### src/rtl/system_memory_v3.sv
// Grid state memory for the Conway engine: parallel RUN load, serial LOAD/DUMP lanes, frame-done pulses.
// Optional generation counter enabled by defining SYSMEM_GEN_COUNT_EN.
module system_memory_v3 #(
  parameter int DATA_SIZE   = 25,
  parameter int LANE_WIDTH  = 1,
  parameter int COUNT_WIDTH = 16
) (
  input  logic                   CLK,
  input  logic                   RESET_N,
  input  logic [DATA_SIZE-1:0]   GRID_IN,
  input  logic [LANE_WIDTH-1:0]  SERIAL_IN,
  input  logic                   LOAD_MODE,
  input  logic                   RUN_MODE,
  input  logic                   DUMP_MODE,
  output logic [DATA_SIZE-1:0]   DATA_OUT,
  output logic [LANE_WIDTH-1:0]  SERIAL_OUT,
  output logic                   LOAD_DONE,
`ifdef SYSMEM_GEN_COUNT_EN
  output logic                   DUMP_DONE,
  output logic [COUNT_WIDTH-1:0] GEN_COUNT
`else
  output logic                   DUMP_DONE
`endif
);

  localparam int BEATS  = DATA_SIZE / LANE_WIDTH;
  localparam int BEAT_W = (BEATS > 2) ? $clog2(BEATS) : 1;
  localparam logic [BEAT_W-1:0] LAST_BEAT = BEAT_W'(BEATS - 1);

  typedef enum logic [1:0] {
    OP_IDLE = 2'd0,
    OP_RUN  = 2'd1,
    OP_LOAD = 2'd2,
    OP_DUMP = 2'd3
  } op_e;

  op_e                  op_d, prev_op_q;
  logic [DATA_SIZE-1:0] mem_d, mem_q;
  logic [BEAT_W-1:0]    beat_d, beat_q;
  logic                 load_done_d, load_done_q;
  logic                 dump_done_d, dump_done_q;

  always_comb begin
    op_d = OP_IDLE;
    if (RUN_MODE)       op_d = OP_RUN;
    else if (LOAD_MODE) op_d = OP_LOAD;
    else if (DUMP_MODE) op_d = OP_DUMP;
  end

  always_comb begin
    mem_d       = mem_q;
    beat_d      = '0;
    load_done_d = 1'b0;
    dump_done_d = 1'b0;
    case (op_d)
      OP_RUN:  mem_d = GRID_IN;
      OP_LOAD: mem_d = {mem_q[DATA_SIZE-LANE_WIDTH-1:0], SERIAL_IN};
      OP_DUMP: mem_d = {mem_q[DATA_SIZE-LANE_WIDTH-1:0], mem_q[DATA_SIZE-1 -: LANE_WIDTH]};
      default: mem_d = mem_q;
    endcase
    // A frame is counted only while the same serial op is held; any change restarts at beat 1.
    if (op_d == OP_LOAD || op_d == OP_DUMP) begin
      if (prev_op_q != op_d) begin
        beat_d = BEAT_W'(1);
      end else if (beat_q == LAST_BEAT) begin
        beat_d      = '0;
        load_done_d = (op_d == OP_LOAD);
        dump_done_d = (op_d == OP_DUMP);
      end else begin
        beat_d = beat_q + BEAT_W'(1);
      end
    end
  end

  always_ff @(posedge CLK or negedge RESET_N) begin
    if (!RESET_N) begin
      mem_q       <= '0;
      beat_q      <= '0;
      prev_op_q   <= OP_IDLE;
      load_done_q <= 1'b0;
      dump_done_q <= 1'b0;
    end else begin
      mem_q       <= mem_d;
      beat_q      <= beat_d;
      prev_op_q   <= op_d;
      load_done_q <= load_done_d;
      dump_done_q <= dump_done_d;
    end
  end

  assign DATA_OUT   = mem_q;
  assign SERIAL_OUT = mem_q[DATA_SIZE-1 -: LANE_WIDTH];
  assign LOAD_DONE  = load_done_q;
  assign DUMP_DONE  = dump_done_q;

`ifdef SYSMEM_GEN_COUNT_EN
  logic [COUNT_WIDTH-1:0] gen_d, gen_q;

  always_comb begin
    gen_d = gen_q;
    if (op_d == OP_RUN) gen_d = gen_q + COUNT_WIDTH'(1);
  end

  always_ff @(posedge CLK or negedge RESET_N) begin
    if (!RESET_N) gen_q <= '0;
    else          gen_q <= gen_d;
  end

  assign GEN_COUNT = gen_q;
`endif

endmodule

### config.mk
export PLATFORM = ihp-sg13g2
export DESIGN_NAME = system_memory_v3
export DESIGN_NICKNAME = d
export VERILOG_FILES = /design/src/rtl/system_memory_v3.sv
export SDC_FILE = /design/constraint.sdc
export NUM_CORES = 1
export LEC_CHECK = 0
export BUFFER_PORTS_ARGS = -buffer_cell sg13g2_buf_4
export CAP_MARGIN = 10
export CORE_MARGIN = 25
export CORE_UTILIZATION = 43
export CTS_CLUSTER_DIAMETER = 30
export DETAILED_ROUTE_END_ITERATION = 6
export PLACE_DENSITY_LB_ADDON = 0.3
export SLEW_MARGIN = 15
export SYNTH_ARGS = -nofsm -noshare
export SYNTH_HDL_FRONTEND = slang
export SYNTH_SLANG_ARGS = --single-unit
### constraint.sdc
create_clock -name CLK -period 0.8 [get_ports CLK]
set_input_delay 0.04 -clock CLK [delete_from_list [all_inputs] [get_ports CLK]]
set_output_delay 0.04 -clock CLK [all_outputs]
set_load 0.005 [all_outputs]
== Word level (Yosys, flattened, before mapping) ==
Index checks and enable logic that the tools add are counted.

* Add/sub/neg operators: 1
* $mul: 0
* Divide/modulo/power cells: 0
* Order comparisons: 0
* Eq/ne operators: 5
* Shift operators: 0
* Multiplexer cells: 13
* Bitwise gates (word level): 0
* Reduce and logical (&&, ||, !) cells: 2

{| class="wikitable"
|+ Operator list
! operator !! count
|-
| $pmux W25 S3 || 1
|-
| $mux W5 || 3
|-
| $mux W1 || 6
|-
| $mux W2 || 3
|-
| $add A5 B1 Y5 const B || 1
|-
| $eq A5 B5 Y1 const B || 1
|-
| $eq A2 B2 Y1 const B || 2
|-
| $reduce_bool A3 Y1 || 1
|-
| $eq A2 B1 Y1 const B || 1
|-
| $ne A2 B2 Y1 || 1
|-
| $logic_or A1 B1 Y1 || 1
|}

* Register bits: 34
* Bits in latches: 0
* RAM bits: 0
* ROM bits: 0
* Input port bits: 31
* Output and inout port bits: 28
* Logic and storage cells: 26
* Memories kept: 0

== Logic depth before layout (Yosys ltp) ==
Gate-level depths: netlist (run 1).

* Depth after elaboration: 7
* Gate-level depth with buffers: 6
* Depth with buffers taken out: 4

== Worst setup path after synthesis (run 1) ==
No wires, ideal clock.

* Path type: flip-flop to flip-flop
* Start: register beat_q[0]
* End: register load_done_q (netlist: LOAD_DONE)
* Setup time: 0.131 ns
* Data arrival time: 0.529 ns
* Data required time: 0.669 ns
* Setup slack: 0.139 ns
* Stages on the path, launching flop included: 4
* Path buffers: 0
* Period minus slack after synthesis: 0.661 ns
* Cells stage by stage: dfrbpq_1 -> nor3_1 -> nand3_1 -> nor3_1

* Cells in the longest elaborated chain, start to end: 4

{| class="wikitable"
|+ RTL lines
! element !! line !! text
|-
| from (decl) || 39 || <nowiki>logic [BEAT_W-1:0] beat_d, beat_q;</nowiki>
|-
| from (signal assigned) || 84 || <nowiki>beat_q <= beat_d;</nowiki>
|-
| $eq A5 B5 Y1 || 65 || <nowiki>end else if (beat_q == LAST_BEAT) begin</nowiki>
|-
| $mux W1 || 65 ||
|-
| $mux W1 || 63 || <nowiki>if (prev_op_q != op_d) begin</nowiki>
|-
| $mux W1 || 62 || <nowiki>if (op_d == OP_LOAD || op_d == OP_DUMP) begin</nowiki>
|-
| net load_done_d || 40 || <nowiki>logic load_done_d, load_done_q;</nowiki>
|-
| to (signal assigned) || 86 || <nowiki>load_done_q <= load_done_d;</nowiki>
|-
| to (decl) || 40 ||
|}

The timed path passes the listed nets, and every way through them passes these cells.
A chain may end at the register's enable or synchronous reset.

== Worst setup path after layout (run 1) ==
* Start: register beat_q[2]
* End: register load_done_q (netlist: LOAD_DONE)

The elaborated chain is that of the path after synthesis.

==> results of run 1 <==
[path summary, 6_finish.rpt]
check / startpoint / to / slack (ps) / cells past startpoint
hold reg to reg: prev_op_q[0]$_DFF_PN0_ / LOAD_DONE$_DFF_PN0_ / 320 / 1
setup / recovery: beat_q[2]$_DFF_PN0_ / LOAD_DONE$_DFF_PN0_ / 60 / 3
setup reg to reg: beat_q[2]$_DFF_PN0_ / LOAD_DONE$_DFF_PN0_ / 60 / 3
hold / removal: GRID_IN[15] / DATA_OUT[15]$_DFFE_PN0P_ / 10 / 2
min in group asynchronous: RESET_N / DATA_OUT[18]$_DFFE_PN0P_ / 40 / 1
max in group asynchronous: RESET_N / DATA_OUT[21]$_DFFE_PN0P_ / 550 / 2
[worst max-delay path: stages (launching register included)]
cell      delay, ps
dfrbpq_1        230
nor3_1          150
nand3_1         150
nor3_1           90
[state kept, by name (all words and copies together) (netlist names)]
name,count
DATA_OUT,25
beat_q,5
prev_op_q,2
DUMP_DONE,1
LOAD_DONE,1
[layout by cell type (no fill, tap or decap)]
master	Yosys	routed
nand2_2	1	1
buf_2	2	6
buf_8	1	3
nand2b_1	1	1
xnor2_1	1	1
nand3b_1	1	1
xor2_1	1	1
and2_1	2	2
dlygate4sd3_1	0	15
inv_1	3	9
nor2_1	5	5
a21oi_1	7	7
nor4_2	1	1
dfrbpq_2	0	1
nor2b_2	1	1
mux2_1	37	37
dfrbpq_1	34	33
nand3_1	2	2
o21ai_1	3	3
mux2_2	9	9
nor2_2	1	1
nor2b_1	3	3
buf_1	2	9
buf_4	1	67
a221oi_1	1	1
nand2_1	6	6
or2_1	1	1
nand4_1	2	2
nor3_1	3	3
[metal layers]
layer   vias up  track usage, %  share of wire (%)
Metal5        -               0                  0
Metal1      690               -                  -
Metal2      611            13.1                 56
Metal3        2            7.88                 44
Metal4        0               0               0.10
[stage by stage]
step	instances	instance area, um^2	utilization, %
after floorplan	134	3110	-
final	232	4390	62.5
after CTS	220	4190	59.6
after global routing	232	4390	62.5
after global placement	202	3980	56.6
after detailed placement	202	3980	56.6
[timing repair]
action	4_1_cts	5_1_grt
hold buffers	3	12
endpoints found under the setup margin	0	2
hold endpoints to repair	3	12
gates resized for setup	0	2
[power groups by stage]
stage / logic (mW) / clock network [mW] / registers, mW
5_1_grt: 0.734 / 0.938 / 2.56
6_report: 0.679 / 0.845 / 2.54
3_5_place_dp: 0.642 / 0 / 2.57
3_3_place_gp: 0.630 / 0 / 2.56
4_1_cts: 0.655 / 0.858 / 2.55
2_1_floorplan: 0.303 / 0 / 2.54
[cell type report]
type | instances | area share [%]
clock buffer | 9 | 2.98
clock inverter | 6 | 0.744
inverter | 3 | 0.372
multi-input combinational | 89 | 28.8
sequential | 34 | 38.0
timing repair buffer | 91 | 29.1
[cells by family (layout without fill, tap and decap cells)]
logic type             count (synthesis)  after routing  share of synthesized area [%]
multiplexers                          46             46                           27.4
XOR/XNOR                               2              2                          0.934
buffers and inverters                 11            109                           5.72
flip-flops                            34             34                           53.6
AND/OR/NAND/NOR                       30             30                           8.99
AO/OA/AOI/OAI                         11             11                           3.39
==> results list, run 1 <==
* Most repeated cell in the gate-level netlist after synthesis: mux2_1
- Number of optimization iterations in the first detailed-route pass: 4
* Largest net degree at the start of global routing: 9
- NetSw: 0.700 mW
- Sum of routed wire length over all layers: 6710 um
- Synth unique cells: 28
- Placement-stage worst setup slack: -11.2 ps
* Yosys top cell area share: 53.6%
- Counting every sink on the clock net gives 34.
* Initial core utilization: 44.2%
* Worst IR drop on VDD: 7.72 mV
- Setup repair after global routing left no endpoint under its margin.
- For this run, the number of Yosys warnings is 1.
- Post-route setup slack: 59.7 ps
- At the pin with the least slew margin, the transition time is 228 ps.
- Internal power comes to 3.37 mW.
* Clock Tree Buf Depth: 2
- Setup total negative slack: 0 ps
* Power per cell area: 927 nW/um^2
- STA classifies the critical path startpoint as a flop.
- Clock latency on the worst-skew pair: 220 ps
* Placed wire-length estimate after detailed placement: 5380 um
- The multi-input combinational cells in the finished layout cover a total of 1260 um^2.
* Worst hold path type: in2reg
* Most instantiated cells after synthesis: mux2_1, dfrbpq_1, mux2_2
- Detail-routed via count per cell: 5.62
- Metal4 wire len: 7 um
- The die is 135 um tall.
- Pins Over Slew Limit: 0
* Clock power frac: 20.8%
- Buffers placed on the I/O ports in this run total 58.
- The worst setup path is captured at a flop.
- Across all hold checks on the routed design, the worst slack comes to 9.74 ps.
- Sum of Metal3 wire segment lengths after detailed routing: 2950 um
* CTS H-tree lvls: 3
- Post-synthesis cell type with the largest combined area: dfrbpq_1
- Fraction of layout instances using a drive strength above 1: 38.8%
- Required time at the worst-slack endpoint: 890 ps
* Endpoints failing hold: 0
- Core ar.: 7030 um^2
- Number of DRC violations after detailed-routing iteration 0: 73
- The worst path uses 92.5% of the clock period.
- Diodes inserted: 0
- The detail route stage leaves a number of antenna-violating nets equal to 0.
- Site Rows: 22
- Setup violations remaining at the end of the flow were counted as 0.
* Horiz. Die Dim: 135 um
* Outcome: finished clean
- Overall via count from detail_route: 1,303
- In this run the worst path has a maximum fanout of 6.
- Die Footprint: 18,200 um^2
- Combinational share of power: 16.7%
* DRT Metal2 WL: 3760 um
* Num ports: 59
- Synth Cell Area: 3110 um^2
* Maximum Capacitance Violations: 0
* Most area-consuming cells after synthesis: dfrbpq_1, mux2_1, mux2_2, buf_16, a21oi_1
- The clock arrives with 3.94 ps of skew.
* #FFs+latches synth: 34
* Sequential cell area fraction in the yosys report: 53.6%
- Synthesis produced a netlist whose cell count is 134.
* Gr ovfl total: 0
- Total design power: 4.07 mW
- Final RePlAce weighted congestion: 0.529
* Post-DR wirelength/cell: 28.9 um
- Setup Buffers After CTS: 0
- The filler cells instantiated in the layout total 350.
- After clock tree synthesis, the clock-pin slew on the worst setup and hold paths is 40 ps.
- Initial antenna violation count: 0
- Syn_area_per_cell: 23.2 um^2
- Crit Path Class: reg2reg
- For this run, the top clock speed supported by timing is 1350 MHz.
- Post-route DRC: 0
* Pins over their fanout limit: 0
- Of the total power, the share spent switching nets is 17.2%.
- For this design the static power due to leakage is 202 nW.
- Clock tree from TritonCTS: done
- Global routing consumed, over all layers together, 5.09% of the routing resources.
- Across the whole layout, storage elements account for 1670 um^2.
* Power share of the sequential group: 62.5%
- Arrival time of data at the critical path endpoint: 830 ps
- Via count of the first global-routing pass: 1,391
- Well-Tap Cells: 0
- Area delta synth->final: 41.2%
- In this run the tightest slew margin relative to its limit is 90.9%.
* Number of clock buffers inserted by TritonCTS: 9
- Post-route minimum period: 740 ps
* Nets: 259
* Commonest register cell after synthesis: dfrbpq_1
- When the netlist entered floorplanning its net count stood at 165.
- The first global-routing pass estimated 9860 um of wire.
- Clk root buf: buf_4
No activity file was read; power rests on OpenSTA's default activity.
==> run 2, diff against run 1 <==
SETUP_SLACK_MARGIN = 0.2   (was unset)
==> results list, run 2 (synthesis gave the netlist of run 1 again) <==
- Outcome: finished clean
- Required time at the worst-slack endpoint: 880 ps
- Global routing finished with a remaining overflow of 0.
* Nets: 273
* Arrival time of data at the critical path endpoint: 780 ps
* Setup total negative slack: 0 ps
- Fin Clk Skew: 3.03 ps
* Worst hold path type: in2async
* Post-route DRC: 0
* F_max: 1430 MHz
- Well-Tap Cells: 0
- After floorplanning, the core was divided into 22 placement rows.
- The total area inside the core boundary comes to 7030 um^2.
- On the worst path, the slowest cell contributes a delay of 200 ps.
- The max-slew violation count came to 0.
- Post-DR wirelength/cell: 27.9 um
* Post-route setup slack: 99.6 ps
* Initial antenna violation count: 0
* Final Non-Filler Cells: 247
- Clock Tree Buf Depth: 2
- The first global-routing pass estimated 10,200 um of wire.
* Area delta synth->final: 52.2%
- Placement-stage worst setup slack: 23.3 ps
* Clock tree from TritonCTS: done
* Diodes inserted: 0
- IR analysis of the VDD net gives a maximum drop of 7.14 mV.
- The final route contains 1,377 vias.
- Clock tree synthesis inserted a total of 9 buffers.
- Endpoints failing hold: 0
- Counting I/O delays and the setup requirement, the final critical path takes 700 ps.
- Across every metal layer, demand over resource in global routing totals 5.30%.
- The worst setup path is launched from a flop.
- The number of placed instances, taps included, is 201.
- Commonest non-fill, non-tap cell in the layout: buf_4
* Utilization after layout: 67.4%
* CTS H-tree lvls: 3
- Pins over their fanout limit: 0
* Flip-flop count of the largest register, all copies and words added: 25
- Remaining antenna violation count after routing: 0
- The kind of cell with the highest combined delay along the critical path is simple AND/OR/NAND/NOR gates.
- Maximum Capacitance Violations: 0
- During I/O placement, the number of pins put on the boundary was 59.
- Initial core utilization: 44.2%
- Number of fillers in the final layout: 323
* Detail-routed via count per cell: 5.57
- The slowest stage of the critical path is the dfrbpq_2 cell.
- Die Footprint: 18,200 um^2
- Critical path, cell by cell: mux2_2, nand2_2, nor4_2
- In this run the tool buffered the top-level ports with 58 buffer cells.
- Storage element area: 1720 um^2
* Clk root buf: buf_4
- Count of buffering cells on the critical path with inverters included: 0
- Clock-pin slew on the worst setup and hold paths: 40 ps
- Setup repair after global routing could not meet its margin everywhere.
- Clock latency on the worst-skew pair: 220 ps
- Along the worst path, the maximum fanout reaches 3.
- Power per cell area: 889 nW/um^2
- The critical path starts at prev_op_q[0]$_DFF_PN0_.
* Setup violators final: 0
- Fraction of layout instances using a drive strength above 1: 51.0%
- In this run the vertical extent of the chip is 135 um.
- Actual slew at the worst max-slew pin: 235 ps
* Endpoint kind of the worst setup timing path: flop
* Via count of the first global-routing pass: 1,400
- The analysis attributes to cell leakage a power of 192 nW.
- In the layout the commonest cells are buf_4, mux2_1, dfrbpq_2.
* Number of DRC violations after detailed-routing iteration 0: 64
* Worst reg2reg startpoint: prev_op_q[0]$_DFF_PN0_
- Entering global routing, the biggest net connects 9 pins.
* Placed wire-length estimate after detailed placement: 5330 um
* Sum of routed wire length over all layers: 6900 um
- Final period utilization: 87.5%
- The floorplan step set the die width to 135 um.
* Clock sink count: 34
- The congestion estimate from routability-driven global placement came to 0.529.
* Crit Path Class: reg2reg
- Area of the multi-input gates: 1280 um^2
- The pre-antenna-repair detailed-routing pass consisted of 4 iterations.
- Slew Limit Headroom: 90.6%
[run 2: cell types whose count changed in the layout (fill, tap and decap cells not counted), sizes merged]
cell         previous run  this run
buf                    85        95
dlygate4sd3            15        20
[run 2: layout make-up]
class | count | area share [%]
clock buffer | 10 | 2.91
timing repair buffer | 105 | 32.5
sequential | 34 | 36.4
multi-input combinational | 89 | 27.1
inverter | 3 | 0.345
clock inverter | 6 | 0.690
[run 2: repair_timing]
action                     4_1_cts  5_1_grt
gates resized for setup          8       32
hold buffers                     5       15
setup endpoints to repair       11       37
hold endpoints to repair         5       15
pin swaps                        4        6
setup buffers                   10        0
[run 2: path summary, 6_finish.rpt]
kind	endpoint	slack, ps	depth (start not counted)
worst min-delay path	prev_op_q[1]$_DFF_PN0_	20	1
worst max register to register	beat_q[3]$_DFF_PN0_	100	3
min in group CLK	DATA_OUT[8]$_DFFE_PN0P_	20	2
worst min register to register	beat_q[4]$_DFF_PN0_	340	2
max in group asynchronous	DATA_OUT[8]$_DFFE_PN0P_	480	2
worst max-delay path	beat_q[3]$_DFF_PN0_	100	3
[run 2: metal layers]
metal	part of all wire [%]	wire length (um)	vias to the layer above	track usage [%]
Metal3	45	3140	23	8.43
Metal5	0	0	-	0
Metal1	-	-	723	-
Metal2	53	3650	631	13.3
Metal4	1.5	106	0	0
[run 2: through the flow]
stage	area, um^2	power [mW]	hold slack [ps]
floorplan	3120	2.85	136
global placement	4000	3.20	202
detailed placement	4000	3.22	210
CTS	4370	4.11	1.40
global route	4730	4.39	2.62
finish	4730	4.21	17.2
[run 2: report_power, final]
group | switching (mW) | total (mW) | internal (mW)
Combinational | 0.213 | 0.758 | 0.545
Clock | 0.406 | 0.853 | 0.448
Sequential | 0.0961 | 2.60 | 2.50
Total | 0.714 | 4.21 | 3.49
==> run 3, diff against run 2 <==
CTS_CLUSTER_SIZE = 4   (was unset)
clock period = 0.82 ns   (was 0.8 ns; I/O delays follow)
==> results list, run 3 (synthesis gave the netlist of run 1 again) <==
- In this run the horizontal extent of the chip is 135 um.
* Worst R2R Setup Slack: 100 ps
* Number of DRC violations after detailed-routing iteration 0: 60
- The region available for standard cell placement spans 7030 um^2.
- Global routing consumed, on the Metal4 layer, 0.257% of the routing resources.
- The routed layout has 1,352 vias.
* Worst reg2reg path depth: 4
- The first detailed-routing pass ran for 4 iterations.
* Clock tree from TritonCTS: done
* Endpoints failing hold: 0
- Clock sink count: 34
- Number of clock buffers inserted by TritonCTS: 9
- Actual slew at the worst max-slew pin: 229 ps
* Fraction of layout instances using a drive strength above 1: 48.4%
- Fin Clk Skew: 3.03 ps
- In the global route stage, overall resource usage came out at 5.48%.
- Clock-pin slew was measured on the worst setup and hold paths at 40 ps.
- Startpoint types: flop
* Die Footprint: 18,200 um^2
- Cell count of the worst hold path: 2
- The max-slew violation count was 0.
- In this run the deepest clock path goes through 2 buffers.
- Cell area after placement: 3960 um^2
* Input/output buffers: 58
- Remaining antenna violation count after routing: 0
- Across the run, the number of max-cap violations was 0.
- The min-delay analysis places its worst path in the category in2reg.
* Nets: 274
- 0 antenna diodes ended up in the layout.
* First-pass GRT wire length: 10,400 um
- Num ports: 59
- Clk root buf: buf_4
- Setup violations remaining at the end of the flow were counted as 0.
- Outcome: finished clean
* Via count of the first global-routing pass: 1,482
* Metal2 track demand over resource: 12.9%
* F_max: 1390 MHz
* Maximum fanout along the worst path: 5
- The area growth from synthesis to layout is 50.3%.
- At the worst endpoint, the arrival time is 810 ps.
- The total overflow left after global routing is 0.
- Final period utilization: 87.5%
- Worst IR drop on VDD: 4.69 mV
- Measured against its own limit, the worst slew margin works out to 90.9%.
* Pins over their fanout limit: 0
- In this run the vertical extent of the chip is 135 um.
* Largest net degree at the start of global routing: 9
- In this run the power density over the cells is 876 nW/um^2.
- Global routing consumed, on the Metal3 layer, 9.18% of the routing resources.
- CTS H-tree lvls: 3
- Endpoint kind of the worst setup timing path: flop
* Sum of routed wire length over all layers: 7220 um
- The analysis attributes to cell leakage a power of 189 nW.
- The register with the most flip-flops in the layout has 25 of them.
* Most used cells in the layout excluding fill and tap cells: buf_4, mux2_1, dfrbpq_2
* Site Rows: 22
- After detailed routing, the number of remaining DRC violations is 0.
* Area of the multi-input gates: 1280 um^2
- Utilization after layout: 66.5%
* Initial core utilization: 44.2%
- Placed wire-length estimate after detailed placement: 5460 um
- Dividing the detail-routed via count by the number of cells gives 5.45.
- After routing, the total negative slack on setup checks comes to 0 ps.
- Fill cells in the final layout number 345.
* Commonest non-fill, non-tap cell in the layout: buf_4
- Layout Cell Area excl Fill: 4670 um^2
- Well-Tap Cells: 0
- Most used routing layer: Metal2
* Post-route minimum period: 717 ps
- Summing all flip-flop and latch instances after layout gives 1720 um^2.
* Initial antenna violation count: 0
- Unrepaired setup endpoints after global routing: yes
- Clock latency on the worst-skew pair, taken at its later pin, is 220 ps.
* Post-DR wirelength/cell: 29.1 um
- Required time at the worst-slack endpoint: 910 ps
* Final RePlAce weighted congestion: 0.533
- Crit Path Class: reg2reg
==> run 3: cell count changes in the layout (fill, tap and decap cells not counted) <==
cell	change
buf_1	+1
buf_16	-1
buf_2	-2
buf_4	+4
buf_8	-6
dfrbpq_1	+1
dfrbpq_2	-1
dlygate4sd3_1	+5
==> run 3: per-layer routing <==
metal | vias to the layer above | routed length [um]
Metal1 | 723 | -
Metal3 | 18 | 3190
Metal4 | 0 | 116
Metal2 | 611 | 3920
Metal5 | - | 0
==> run 3: final timing paths <==
kind	startpoint	to
setup reg to reg	beat_q[1]$_DFF_PN0_	beat_q[4]$_DFF_PN0_
hold / removal	GRID_IN[24]	DATA_OUT[24]$_DFFE_PN0P_
min in group asynchronous	RESET_N	DATA_OUT[1]$_DFFE_PN0P_
setup / recovery	beat_q[1]$_DFF_PN0_	beat_q[4]$_DFF_PN0_
max in group asynchronous	RESET_N	DATA_OUT[24]$_DFFE_PN0P_
hold reg to reg	beat_q[3]$_DFF_PN0_	beat_q[4]$_DFF_PN0_
==> run 3: final cells by class <==
type / count / area share [%]
clock inverter: 6 / 0.699
sequential: 34 / 36.8
inverter: 3 / 0.350
clock buffer: 10 / 2.95
multi-input combinational: 89 / 27.5
timing repair buffer: 106 / 31.7
==> run 3: repair_timing <==
item	in CTS	in global routing
setup endpoints to repair	10	29
resized for setup	6	24
setup buffers	7	1
endpoints found under the hold margin	11	13
hold buffers	11	14
pin swaps	3	3
==> run 3: per-stage QoR <==
| stage | hold slack, ps | cells | setup WS [ps] | power (mW) |
|---|---|---|---|---|
| 2_1_floorplan | 137 | 134 | 165 | 2.78 |
| 3_3_place_gp | 203 | 199 | 53.5 | 3.11 |
| 3_5_place_dp | 207 | 199 | 19.1 | 3.13 |
| 4_1_cts | 0.915 | 233 | 128 | 4.03 |
| 5_1_grt | 5.65 | 248 | 59.4 | 4.28 |
| 6_report | 20.5 | 248 | 103 | 4.09 |
==> run 3: where the power goes <==
group          switching, mW  total (mW)  internal [mW]
sequential            0.0885        2.53           2.44
clock                  0.415       0.853          0.437
combinational          0.212       0.714          0.503
==> run 3: worst max-delay path, cell delays in order (launching register included) <==
cell	delay (ps)
dfrbpq_2	220
buf_1	120
nand4_1	120
nand2b_1	60
a221oi_1	70
